===== src/rtl/jtag_ahb_dr.sv =====
// JTAG data register that bridges a serial TAP scan chain to a single outstanding
// AHB-style bus request, with status capture and a sticky error flag.
module jtag_ahb_dr #(
  parameter int ADDR_W = 32,
  parameter int DATA_W = 32
) (
  input  logic              TCK,
  input  logic              TRST,
  input  logic              reset,
  input  logic              ahb_select,
  input  logic              dr_capture,
  input  logic              dr_shift,
  input  logic              dr_update,
  input  logic              TDI,
  output logic              TDO,
  output logic              enable,
  output logic              req,
  output logic              req_write,
  output logic [ADDR_W-1:0] req_addr,
  output logic [DATA_W-1:0] req_wdata,
  input  logic              ack,
  input  logic              ack_err,
  input  logic [DATA_W-1:0] ack_rdata,
  output logic              busy
);

  localparam int DR_W  = ADDR_W + DATA_W + 2;
  localparam int CNT_W = $clog2(DR_W + 2);
  localparam logic [CNT_W-1:0] CNT_FULL = CNT_W'(DR_W);
  localparam logic [CNT_W-1:0] CNT_MAX  = CNT_W'(DR_W + 1);

  typedef enum logic {IDLE, BUSY} state_t;

  state_t            state, state_next;
  logic [DR_W-1:0]   sr;
  logic [CNT_W-1:0]  count;
  logic              sticky;
  logic [DATA_W-1:0] rdata_last;

  logic do_capture, do_shift, do_update;
  logic len_err, go_update, accept, overrun, ack_done, set_sticky;

  assign TDO    = ahb_select ? sr[0] : 1'b0;
  assign enable = ahb_select & dr_update;

  // Strobe decode with capture > shift > update priority; all strobes need ahb_select.
  always_comb begin
    do_capture = ahb_select & dr_capture;
    do_shift   = ahb_select & ~dr_capture & dr_shift;
    do_update  = ahb_select & ~dr_capture & ~dr_shift & dr_update;
    len_err    = do_update & (count != CNT_FULL);
    go_update  = do_update & (count == CNT_FULL) & sr[0];
    accept     = go_update & (state == IDLE);
    overrun    = go_update & (state == BUSY);
    ack_done   = (state == BUSY) & ack;
    set_sticky = len_err | overrun | (ack_done & ack_err);
  end

  always_comb begin
    state_next = state;
    case (state)
      IDLE:    if (accept) state_next = BUSY;
      BUSY:    if (ack)    state_next = IDLE;
      default: state_next = IDLE;
    endcase
  end

  always_ff @(posedge TCK or negedge TRST) begin
    if (!TRST)      state <= IDLE;
    else if (reset) state <= IDLE;
    else            state <= state_next;
  end

  // A set event in the capture cycle wins over the capture's clear of sticky.
  always_ff @(posedge TCK or negedge TRST) begin
    if (!TRST) begin
      sr         <= '0;
      count      <= '0;
      sticky     <= 1'b0;
      rdata_last <= '0;
      req        <= 1'b0;
      busy       <= 1'b0;
      req_write  <= 1'b0;
      req_addr   <= '0;
      req_wdata  <= '0;
    end else if (reset) begin
      sr         <= '0;
      count      <= '0;
      sticky     <= 1'b0;
      rdata_last <= '0;
      req        <= 1'b0;
      busy       <= 1'b0;
      req_write  <= 1'b0;
      req_addr   <= '0;
      req_wdata  <= '0;
    end else begin
      if (do_capture) begin
        sr    <= {rdata_last, req_addr, sticky, busy};
        count <= '0;
      end else if (do_shift) begin
        sr <= {TDI, sr[DR_W-1:1]};
        if (count != CNT_MAX) count <= count + 1'b1;
      end
      if (accept) begin
        req_write <= sr[1];
        req_addr  <= sr[ADDR_W+1:2];
        req_wdata <= sr[DR_W-1:ADDR_W+2];
      end
      if (ack_done && !req_write) rdata_last <= ack_rdata;
      sticky <= (sticky & ~do_capture) | set_sticky;
      req    <= (state_next == BUSY);
      busy   <= (state_next == BUSY);
    end
  end

endmodule


===== config.mk =====
export PLATFORM = asap7
export DESIGN_NAME = jtag_ahb_dr
export DESIGN_NICKNAME = d
export VERILOG_FILES = /design/src/rtl/jtag_ahb_dr.sv
export SDC_FILE = /design/constraint.sdc
export NUM_CORES = 1
export LEC_CHECK = 0
export ABC_CLOCK_PERIOD_IN_PS = 645
export BUFFER_PORTS_ARGS = -buffer_cell BUFx3_ASAP7_75t_R
export CORE_ASPECT_RATIO = 0.8
export CORE_MARGIN = 2
export CORE_UTILIZATION = 35
export CORNER = TC
export CTS_CLUSTER_DIAMETER = 15
export DETAILED_ROUTE_END_ITERATION = 10
export SYNTH_ARGS = -nofsm -noshare
export SYNTH_HDL_FRONTEND = slang
export SYNTH_SLANG_ARGS = --single-unit

===== constraint.sdc =====
# times in ps, capacitances in fF
create_clock -name TCK -period 645 [get_ports TCK]
set_input_delay 64.5 -clock TCK [delete_from_list [all_inputs] [get_ports TCK]]
set_output_delay 64.5 -clock TCK [all_outputs]
set_load 2 [all_outputs]

* Yosys cells after proc, flatten, opt, wreduce, memory -nomap -nowiden
Cells that the tools add are included.
** Storage, ports and cells
- Logic and storage cells :: 61
- RAM bits :: 0
- ROM bits :: 0
- Bits of input ports :: 42
- Bits in registers :: 172
- Output and inout bits :: 69
- Latch bits :: 0
- Memories kept :: 0
** Cells by class
- Multiply operators :: 0
- $add $sub $neg :: 1
- Magnitude comparators :: 0
- Multiplexer cells :: 21
- Divide/modulo/power cells :: 0
- Shift operators :: 0
- Bitwise operators :: 21
- Equality and inequality tests :: 3
- Reductions and logical operators :: 7
** Operators by type and width (number)
- $mux 66 :: 3
- $mux 32 :: 6
- $mux 7 :: 4
- $and 1x1->1 :: 14
- $ne 7x7->1 const B :: 2
- $add 7x1->7 const B :: 1
- $eq 7x7->1 const B :: 1
- $mux 1 :: 7
- $reduce_bool 3->1 :: 2
- $not 1->1 :: 4
- $reduce_bool 2->1 :: 2
- $or 1x1->1 :: 3
- $pmux 1 s2 :: 1
- $reduce_and 2->1 :: 1
- $logic_and 1x1->1 :: 1
- $logic_not 1->1 :: 1

* Logic depth before layout (Yosys ltp)
Gate-level depths: netlist of run 1.
- Depth after elaboration :: 11
- Depth in mapped cells :: 7
- Mapped depth without buffers :: 4

* Worst setup path before layout of run 1
No wires, ideal clock.
- Path kind :: register to register
- From :: register, netlist name busy
- To :: register req_addr[30]
- Data arrival time :: 249.1 ps
- Cell stages (with the launch flop) :: 7
- Library setup time :: 27.9 ps
- Path buffers :: 2
- Clock period less this slack :: 277.0 ps
- Data required time :: 617.1 ps
- Path slack :: 368.0 ps
- Cells stage by stage :: DFFASRHQNx1 -> INVx1 -> OR5x1 -> OR3x1 -> BUFx6f -> BUFx12f -> OAI22x1
** RTL lines
- end signal: assignment :: RTL line 106 : req_addr <= sr[ADDR_W+1:2];
- end: declaration :: RTL line 19 : output logic [ADDR_W-1:0] req_addr,

* Worst setup path in the final report of run 1
- From :: input ahb_select
- To :: register req_addr[21]
** On the way
- Longest elaborated chain between the ends :: 7
** RTL lines
- start: declaration :: RTL line 10 : input logic ahb_select,
- $and 1x1->1 (3 in a row) :: RTL line 50 : do_update = ahb_select & ~dr_capture & ~dr_shift & dr_update;
- $and 1x1->1 (2 in a row) :: RTL line 52 : go_update = do_update & (count == CNT_FULL) & sr[0];
- $and 1x1->1 :: RTL line 53 : accept = go_update & (state == IDLE);
- $reduce_bool 2->1 (no line)
No other way between the ends.
A chain may end at the register's enable or synchronous reset.

==> results of run 1 <==
[path summary, 6_finish.rpt]
path | startpoint | endpoint | slack, ps | cells past startpoint
hold / removal | ack_rdata[20] | rdata_last[20]$_DFFE_PN0P_ | 6 | 2
setup reg to reg | busy$_DFF_PN0_ | req_addr[21]$_DFFE_PN0P_ | 309 | 5
min in group asynchronous | TRST | req_wdata[27]$_DFFE_PN0P_ | 12 | 1
hold reg to reg | sr[33]$_DFFE_PN0P_ | req_addr[31]$_DFFE_PN0P_ | 58 | 1
max in group asynchronous | TRST | req_write$_DFFE_PN0P_ | 464 | 2
setup / recovery | ahb_select | req_addr[21]$_DFFE_PN0P_ | 300 | 6
[layer usage]
metal	vias to the layer above	track usage, %	part of all wire, %
M5	0	1.69	3.1
M3	441	11.8	46
M4	81	2.16	8.5
M1	2970	-	-
M6	0	0	0
M7	-	0	0
M2	4835	16.0	42
[power by group through the flow]
stage | logic (mW) | registers (mW) | clock network (mW)
finish | 0.0638 | 0.191 | 0.269
global route | 0.0676 | 0.191 | 0.282
CTS | 0.0636 | 0.191 | 0.273
detailed placement | 0.0619 | 0.196 | 0
global placement | 0.0616 | 0.196 | 0
floorplan | 0.0475 | 0.195 | 0
[final cells by class]
class                           instances  area share, %
Sequential cell                       172           45.2
Multi-Input combinational cell        424           32.2
Tap cell                              122           2.47
Inverter                               89           2.70
Clock buffer                           22           2.91
Clock inverter                         10          0.809
Tie cell                              172           5.22
Timing Repair Buffer                  141           8.44
[through the flow]
step / std cells / hold WS, ps / worst slack [ps]
after global routing: 1152 / 0.0450 / 297
final: 1152 / 6.35 / 300
after CTS: 1151 / 3.37 / 313
after detailed placement: 1103 / 63.3 / 227
after global placement: 1103 / 62.8 / 233
after floorplan: 926 / 43.3 / 368
[synthesized netlist by cell type]
library cell  instances
AND3x1               68
AO32x1                2
OA211x2              19
OAI22x1             131
OA21x2                5
OR5x1                 2
BUFx3                 9
OR3x1                 6
NOR2x1                6
AO221x1               1
AO21x1               68
OAI21x1               5
AOI22x1               1
DFFASRHQNx1         172
XOR2x2                1
AO22x1               16
BUFx6f                2
NAND2x1              23
AND2x2                4
INVx1                89
OR2x2                66
BUFx2                53
TIEHIx1               1
BUFx12f               5
[flip-flops by register name (all words and copies together) (netlist names)]
signal,cells
sr,66
rdata_last,32
req_addr,32
req_wdata,32
count,7
busy,1
req_write,1
sticky,1
[cell families after synthesis]
kind of cell    synth area share, %
other cells                  0.0359
compound gates                 25.4
flops                          53.5
xor+xnor                      0.132
simple gates                   12.6
buf+inv                        8.32
[timing repair]
item,CTS,global route
setup buffers,0,0
hold endpoints to repair,16,1
hold buffers,16,1
resized for setup,0,0
[layout by cell type (no fill, tap or decap)]
cell          synthesis  layout
AND2x2                4       4
AND3x1               68      68
AO21x1               68      68
AO221x1               1       1
AO22x1               16      16
AO32x1                2       2
AOI22x1               1       1
BUFx10                0      18
BUFx2                53      18
BUFx3                 9     122
BUFx4                 0       1
BUFx5                 0       1
BUFx6f                2       1
BUFx8                 0       2
CKINVDCx5p33          0       1
DFFASRHQNx1         172     172
INVx1                89      89
INVx3                 0       2
INVx4                 0       3
INVx5                 0       2
INVx6                 0       2
NAND2x1              23      23
NOR2x1                6       6
OA211x2              19      19
OA21x2                5       5
OAI21x1               5       5
OAI22x1             131     131
OR2x2                66      66
OR3x1                 6       6
OR5x1                 2       2
TIEHIx1               1     172
XOR2x2                1       1
==> results.txt, run 1 <==
Area contributors post-synth: DFFASRHQNx1, OAI22x1, AND3x1
Yosys top cell by area: DFFASRHQNx1
Hpwl dp: 1.74 mm
Chip Height: 20.7 um
DP Area: 138 um^2
Die X-Extent: 24.9 um
Leak: 102 nW
Most Frequent Cell on Critical Path: BUFx3
Reg area: 65.2 um^2
CP max-delay cell: BUFx3
Row cnt: 61
ANT cells: 0
Yosys cell types: 24
Length of routed wiring on M2: 1.17 mm
Element type at the critical path start: primary input
TritonCTS clock tree: built
Multi-input gate area: 46.5 um^2
Syn Std Cell Area: 122 um^2
H-tree depth: 4
Utilization after layout: 42.1%
Fin Setup TNS: 0 ps
Number of remaining DRC errors: 0
Final hold vios: 0
YS warnings: 1
Drt first pass iters: 4
Status: finished clean
GR Overflow Total: 0
Nets: 1059
Clock share of power: 51.3%
Vias in the first global route: 7295
Pint: 0.348 mW
WL final: 2.78 mm
First-pass GRT wire length: 4.26 mm
Overall routing resource usage: 6.41%
Crit path max-delay family: buffers and inverters
Largest net degree at the start of global routing: 125
CP max stage delay: 76 ps
HP Class: in2reg
M3 WL: 1.28 mm
Max IR drop VDD: 1.69 mV
Vias: 8327
Syn_area_per_cell: 0.161 um^2
Share of the synthesized area in the top cell type: 53.5%
Final worst-path cycle share: 53.5%
Clock sink total: 172
CTS root buf: BUFx4
Least-Margin Pin Slew: 297 ps
Worst-Skew Late Latency: 88 ps
CORE AREA: 342 um^2
Yosys reg bits: 172
CTS Buf Count: 17
Crit-path max FO: 71
Fillers: 1672
Setup violators final: 0
Clock-pin slew on the worst setup and hold paths: 17 ps
Initial Utilization: 35.6%
FMAX: 2.90 GHz
Type of the worst setup path: in2reg
Comb power frac: 12.2%
WP data required: 700 ps
WP buf/inv: 2
Design area: 144 um^2
Critical Path End Type: register
Max-slew violations: 0
Io pins: 111
Critical Path AT: 400 ps
Relative slew slack: 7.24%
Area growth syn-to-layout: 18.3%
Die outline area: 515 um^2
Port buffer count: 110
Switch share: 33.6%
Sequential-to-total area share from yosys stat: 53.5%
Final Skew: 7.10 ps
Antenna viol nets, final: 0
Syn Inst Count: 755
Clock buffer depth: 2
RSZ-0062 raised after global routing: false
M4 wire len: 237 um
Number of max-cap violations: 0
Post-layout min period: 345 ps
Power consumption: 0.524 mW
Gp weighted congestion: 0.550
Share of layout cells above drive strength 1: 26.0%
Pwr per Cell Area: 3630 mW/mm^2
Net Switching: 0.176 mW
Sequential share of power: 36.5%
Drt first-iter violations: 230
Vias per inst: 7.23
Crit-path cells: BUFx3 > NAND2x1 > OR5x1 > OR3x1 > BUFx3 > OAI22x1
Wire length per cell: 2.41 um
No activity file was read; power rests on OpenSTA's default activity.
==> inputs of run 2 (changes only) <==
- ABC_AREA: default -> 1
- ABC_CLOCK_PERIOD_IN_PS: 645 -> 340
- clock period: 645 -> 340 ps (I/O delays scaled with it)
==> run 2 against run 1 <==
Effect of this change: synthesized cell count is 30% higher; utilization up 1.3 points; register-to-register slack worse by 280 ps; worst hold slack got worse by 3.6 ps; clock power grew 150%; total power is 140% higher; wire length rose by 8.2%; sequential share of layout area decreased by 6.9 points; clock-buffer cell count increased by 3.
==> results.txt, run 2 <==
TritonCTS clock tree: built
Die outline area: 579 um^2
Share of layout cells above drive strength 1: 27.0%
Most frequent cells in the layout: NAND2x1, DFFASRHQNx1, TIEHIx1
Vias in the first global route: 8574
Final Skew: 7.28 ps
Yosys cell types: 29
Syn Std Cell Area: 141 um^2
Asr flop ratio synth: 100%
Antenna viol nets, final: 0
Io pins: 111
Initial Utilization: 35.8%
WP data required: 400 ps
Row cnt: 65
Least-Margin Pin Slew: 222 ps
Setup violators final: 0
CORE AREA: 392 um^2
Max FFs per register: 66
Post-cts sizing count: 0
Clock-pin slew on the worst setup and hold paths: 13 ps
Clock buffer depth: 2
Type of the worst setup path: reg2reg
Post-layout min period: 312 ps
H-tree depth: 4
Yosys top cell by area: DFFASRHQNx1
Overall routing resource usage: 6.43%
Most flops, register: sr
WL final: 3.01 mm
Worst-Skew Late Latency: 82 ps
Area growth syn-to-layout: 21.0%
FMAX: 3.21 GHz
Chip Height: 21.9 um
Port buffer count: 110
HP Class: in2async
Hpwl dp: 1.99 mm
Number of remaining DRC errors: 0
Leak: 126 nW
Fin Setup TNS: 0 ps
Largest net degree at the start of global routing: 67
Pwr per Cell Area: 7410 mW/mm^2
Die X-Extent: 26.4 um
Final worst-path cycle share: 91.7%
Final hold vios: 0
Area contributors post-synth: DFFASRHQNx1, NAND2x2, NAND2x1
CTS root buf: BUFx8
ANT cells: 0
Vias: 9381
Crit-path max FO: 25
YS warnings: 1
Gp weighted congestion: 0.533
Nets: 1349
CTS Buf Count: 17
Syn Inst Count: 984
Vias per inst: 6.47
Reg area: 65.2 um^2
Critical Path Start: count[2]$_DFFE_PN0P_
Multi-input gate area: 61.5 um^2
Utilization after layout: 43.4%
Max IR drop VDD: 4.27 mV
Max-slew violations: 0
Fillers: 1947
Critical Path AT: 371 ps
Status: finished clean
GR Overflow Total: 0
RSZ-0062 raised after global routing: false
Sequential-to-total area share from yosys stat: 46.4%
Drt first-iter violations: 194
Wire length per cell: 2.07 um
First-pass GRT wire length: 4.75 mm
Commonest cells in the netlist: DFFASRHQNx1, NAND2x1, INVx1
Syn_area_per_cell: 0.143 um^2
Share of the synthesized area in the top cell type: 46.4%
Power consumption: 1.26 mW
Post-CTS setup buffer count: 0
Post-synth top flop: DFFASRHQNx1
Clock sink total: 172
Number of max-cap violations: 0
Yosys reg bits: 172
Critical Path End Type: register
Drt first pass iters: 4
Relative slew slack: 30.6%
Element type at the critical path start: register
R2R Path Start: count[2]$_DFFE_PN0P_
-- run 2: worst paths after layout --
kind | depth (start not counted) | endpoint | slack, ps
max reg2reg | 8 | req_wdata[18]$_DFFE_PN0P_ | 28
max in group asynchronous | 4 | rdata_last[12]$_DFFE_PN0P_ | 242
min in group TCK | 4 | rdata_last[20]$_DFFE_PN0P_ | 3
min reg2reg | 1 | count[5]$_DFFE_PN0P_ | 67
min | 4 | sr[26]$_DFFE_PN0P_ | 3
max | 8 | req_wdata[18]$_DFFE_PN0P_ | 28
-- run 2: through the flow --
stage	instances	cell area [um^2]	setup WS (ps)	hold slack (ps)
6_report	1450	170	28.2	2.75
5_1_grt	1450	170	16.3	0.274
4_1_cts	1449	170	30.3	0.160
3_5_place_dp	1352	158	29.6	33.7
3_3_place_gp	1352	158	30.9	34.1
2_1_floorplan	1155	148	61.3	12.8
-- run 2: layer usage --
layer / wire (um) / vias to the layer above / track usage, %
M1: - / 3547 / -
M2: 1290 / 5292 / 15.8
M3: 1390 / 457 / 11.9
M4: 258 / 81 / 2.50
M5: 64 / 2 / 1.32
M6: 0 / 2 / 0
M7: 0 / - / 0
-- run 2: logic make-up after synthesis --
| kind of cell | share of synthesized area [%] |
|---|---|
| compound gates | 14.7 |
| buf+inv | 9.87 |
| flops | 46.4 |
| other cells | 0.0311 |
| simple gates | 29.0 |
-- run 2: area by class of cell --
| cell class | instances | share of cell area, % |
|---|---|---|
| tap | 130 | 2.23 |
| tie | 172 | 4.42 |
| clock buffer | 25 | 3.83 |
| sequential | 172 | 38.3 |
| multi-input combinational | 570 | 36.1 |
| inverter | 176 | 4.63 |
| clock inverter | 7 | 0.360 |
| timing repair buffer | 198 | 10.1 |
-- run 2: critical path, cell delays in order, from the launching register on --
cell	delay (ps)
DFFASRHQNx1	83
NAND2x2	30
NOR2x2	17
NAND2x2	18
NOR2x2	17
AOI21x1	26
BUFx6f	50
NAND2x1	20
NAND2x1	14
-- run 2: timing repair --
action	4_1_cts	5_1_grt
endpoints found under the hold margin	75	1
hold buffers	65	1
endpoints found under the setup margin	0	0
-- run 2: where the power goes --
group / switching [mW] / internal [mW] / total (mW) / leakage (nW)
Combinational: 0.127 / 0.0716 / 0.199 / 90.1
Clock: 0.260 / 0.409 / 0.668 / 10.8
Sequential: 0.0210 / 0.373 / 0.394 / 24.7
Total: 0.408 / 0.854 / 1.26 / 126
==> inputs of run 3 (changes only) <==
- RECOVER_POWER: default -> 25
==> run 3 against run 2 <==
Effect of this change: the run now ends with slew limit unresolved; register-to-register slack hardly changed; die area did not move; clock-buffer cell count stayed put; maximum frequency unchanged; non-clock buffer count unchanged; final cell count unchanged; sequential share of layout area about the same; utilization is essentially flat; global-route usage unchanged; via count about the same.
==> results.txt, run 3 (synthesis results as in run 2) <==
Most frequent cells in the layout: NAND2x1, DFFASRHQNx1, TIEHIx1
CTS Buf Count: 17
Io pins: 111
FMAX: 3.21 GHz
CP max stage delay: 83 ps
Critical Path End: req_wdata[18]$_DFFE_PN0P_
Drt first pass iters: 4
Clock-pin slew on the worst setup and hold paths: 14 ps
Critical Path AT: 371 ps
Drt first-iter violations: 194
ANT cells: 0
Final Skew: 7.28 ps
Leak: 125 nW
Failing checks: slew limit
Largest net degree at the start of global routing: 67
Vias per inst: 6.47
Inst Count DP: 1352
Crit-path max FO: 25
Clock share of power: 53.0%
H-tree depth: 4
Post-CTS setup buffer count: 0
Pwr per Cell Area: 7410 mW/mm^2
Antenna viol nets, final: 0
Die outline area: 579 um^2
Register-to-register setup slack: 28 ps
Critical Path End Type: register
Overall routing resource usage: 6.43%
R2R Path Start: count[2]$_DFFE_PN0P_
Crit-path cells: NAND2x2 > NOR2x2 > NAND2x2 > NOR2x2 > AOI21x1 > BUFx6f > NAND2x1 > NAND2x1
TritonCTS clock tree: built
Hpwl dp: 1.99 mm
Initial Utilization: 35.8%
Fin Setup TNS: 0 ps
Max IR drop VDD: 4.27 mV
Most flops, register: sr
Pint: 0.853 mW
Post-cts sizing count: 0
Post-layout min period: 312 ps
WL final: 3.01 mm
Critical path depth: 8
M4 usage: 2.50%
Sequential share of power: 31.3%
Setup violators final: 0
Hold Buf Count CTS: 65
GRT M2 Usage: 15.8%
Power consumption: 1.26 mW
Least-Margin Pin Slew: 343 ps
Number of max-cap violations: 0
Non-Filler Instances: 1450
Number of remaining DRC errors: 0
Die X-Extent: 26.4 um
Relative slew slack: -7.22%
Port buffer count: 110
Row cnt: 65
Chip Height: 21.9 um
CTS root buf: BUFx8
CP max-delay cell: DFFASRHQNx1
First-pass GRT wire length: 4.75 mm
Max FFs per register: 66
Type of the worst setup path: reg2reg
Switch share: 32.3%
Worst-Skew Late Latency: 82 ps
Status: finished with violations
WP data required: 400 ps
Utilization after layout: 43.3%
Vias in the first global route: 8574
Nets: 1349
R2R depth: 8
Net Switching: 0.408 mW
RSZ-0062 raised after global routing: false
M3 Track Usage GR: 11.9%
R2r endpoint: req_wdata[18]$_DFFE_PN0P_
Wire length per cell: 2.07 um
Vias: 9380
Final hold vios: 0
Element type at the critical path start: register
Final worst-path cycle share: 91.7%
Area growth syn-to-layout: 20.9%
Comb power frac: 15.7%
Critical Path Start: count[2]$_DFFE_PN0P_
CORE AREA: 392 um^2
HP Class: in2reg
WP buf/inv: 1
Share of layout cells above drive strength 1: 27.0%
GR Overflow Total: 0
Top Usage Layer GRT: M2
Clock buffer depth: 2
Max-slew violations: 49
Clock sink total: 172
Gp weighted congestion: 0.533
Crit path max-delay family: simple AND/OR/NAND/NOR gates
run 3: cell count changes in the layout (fill, tap and decap cells not counted):
| cell | delta |
|---|---|
| BUFx2 | +4 |
| BUFx3 | -2 |
| BUFx5 | -1 |
| BUFx6f | -1 |
run 3: worst reg2reg max path, stage by stage (launching register included):
cell and delay, ps:
DFFASRHQNx1 83, NAND2x2 30, NOR2x2 18, NAND2x2 18, NOR2x2 17, AOI21x1 26, BUFx6f 50, NAND2x1 36
NAND2x1 14
run 3: layout make-up:
cell class	instances	area, um^2
clock buffers	25	6.52
clock inverters	7	0.612
fillers	1950	222
inverters	176	7.89
multi-input cells	570	61.5
flip-flops and latches	172	65.2
well taps	130	3.79
tie cells	172	7.52
repair buffers	198	17.0
run 3: worst min path at each step:
stage	startpoint	end	slack (ps)	cells after the start
after CTS	ack_rdata[18]	rdata_last[18]$_DFFE_PN0P_	0.2	4
after floorplan	TRST	busy$_DFF_PN0_	13	0
after global placement	TRST	req_addr[27]$_DFFE_PN0P_	34	1
after detailed placement	TRST	req_addr[27]$_DFFE_PN0P_	34	1
final	ack_rdata[20]	rdata_last[20]$_DFFE_PN0P_	3	4
after global routing	ack_rdata[14]	rdata_last[14]$_DFFE_PN0P_	0.3	4
run 3: power groups by stage:
stage,logic (mW),clock network [mW],registers (mW)
3_5_place_dp,0.187,0,0.402
4_1_cts,0.200,0.676,0.395
6_report,0.198,0.668,0.394
5_1_grt,0.211,0.696,0.396
3_3_place_gp,0.186,0,0.402
2_1_floorplan,0.142,0,0.400
run 3: metal layers:
layer  wire length [um]  vias up
M7                    0        -
M6                    0        2
M5                   64        2
M4                  258       81
M3                 1390      457
M2                 1290     5291
M1                    -     3547
run 3: metrics by stage:
step           hold WS (ps)  area [um^2]  setup WS (ps)
6_report               3.15          170           28.2
3_5_place_dp           33.7          158           29.6
3_3_place_gp           34.1          158           30.9
2_1_floorplan          12.8          148           61.3
5_1_grt               0.274          170           16.3
4_1_cts               0.160          170           30.3
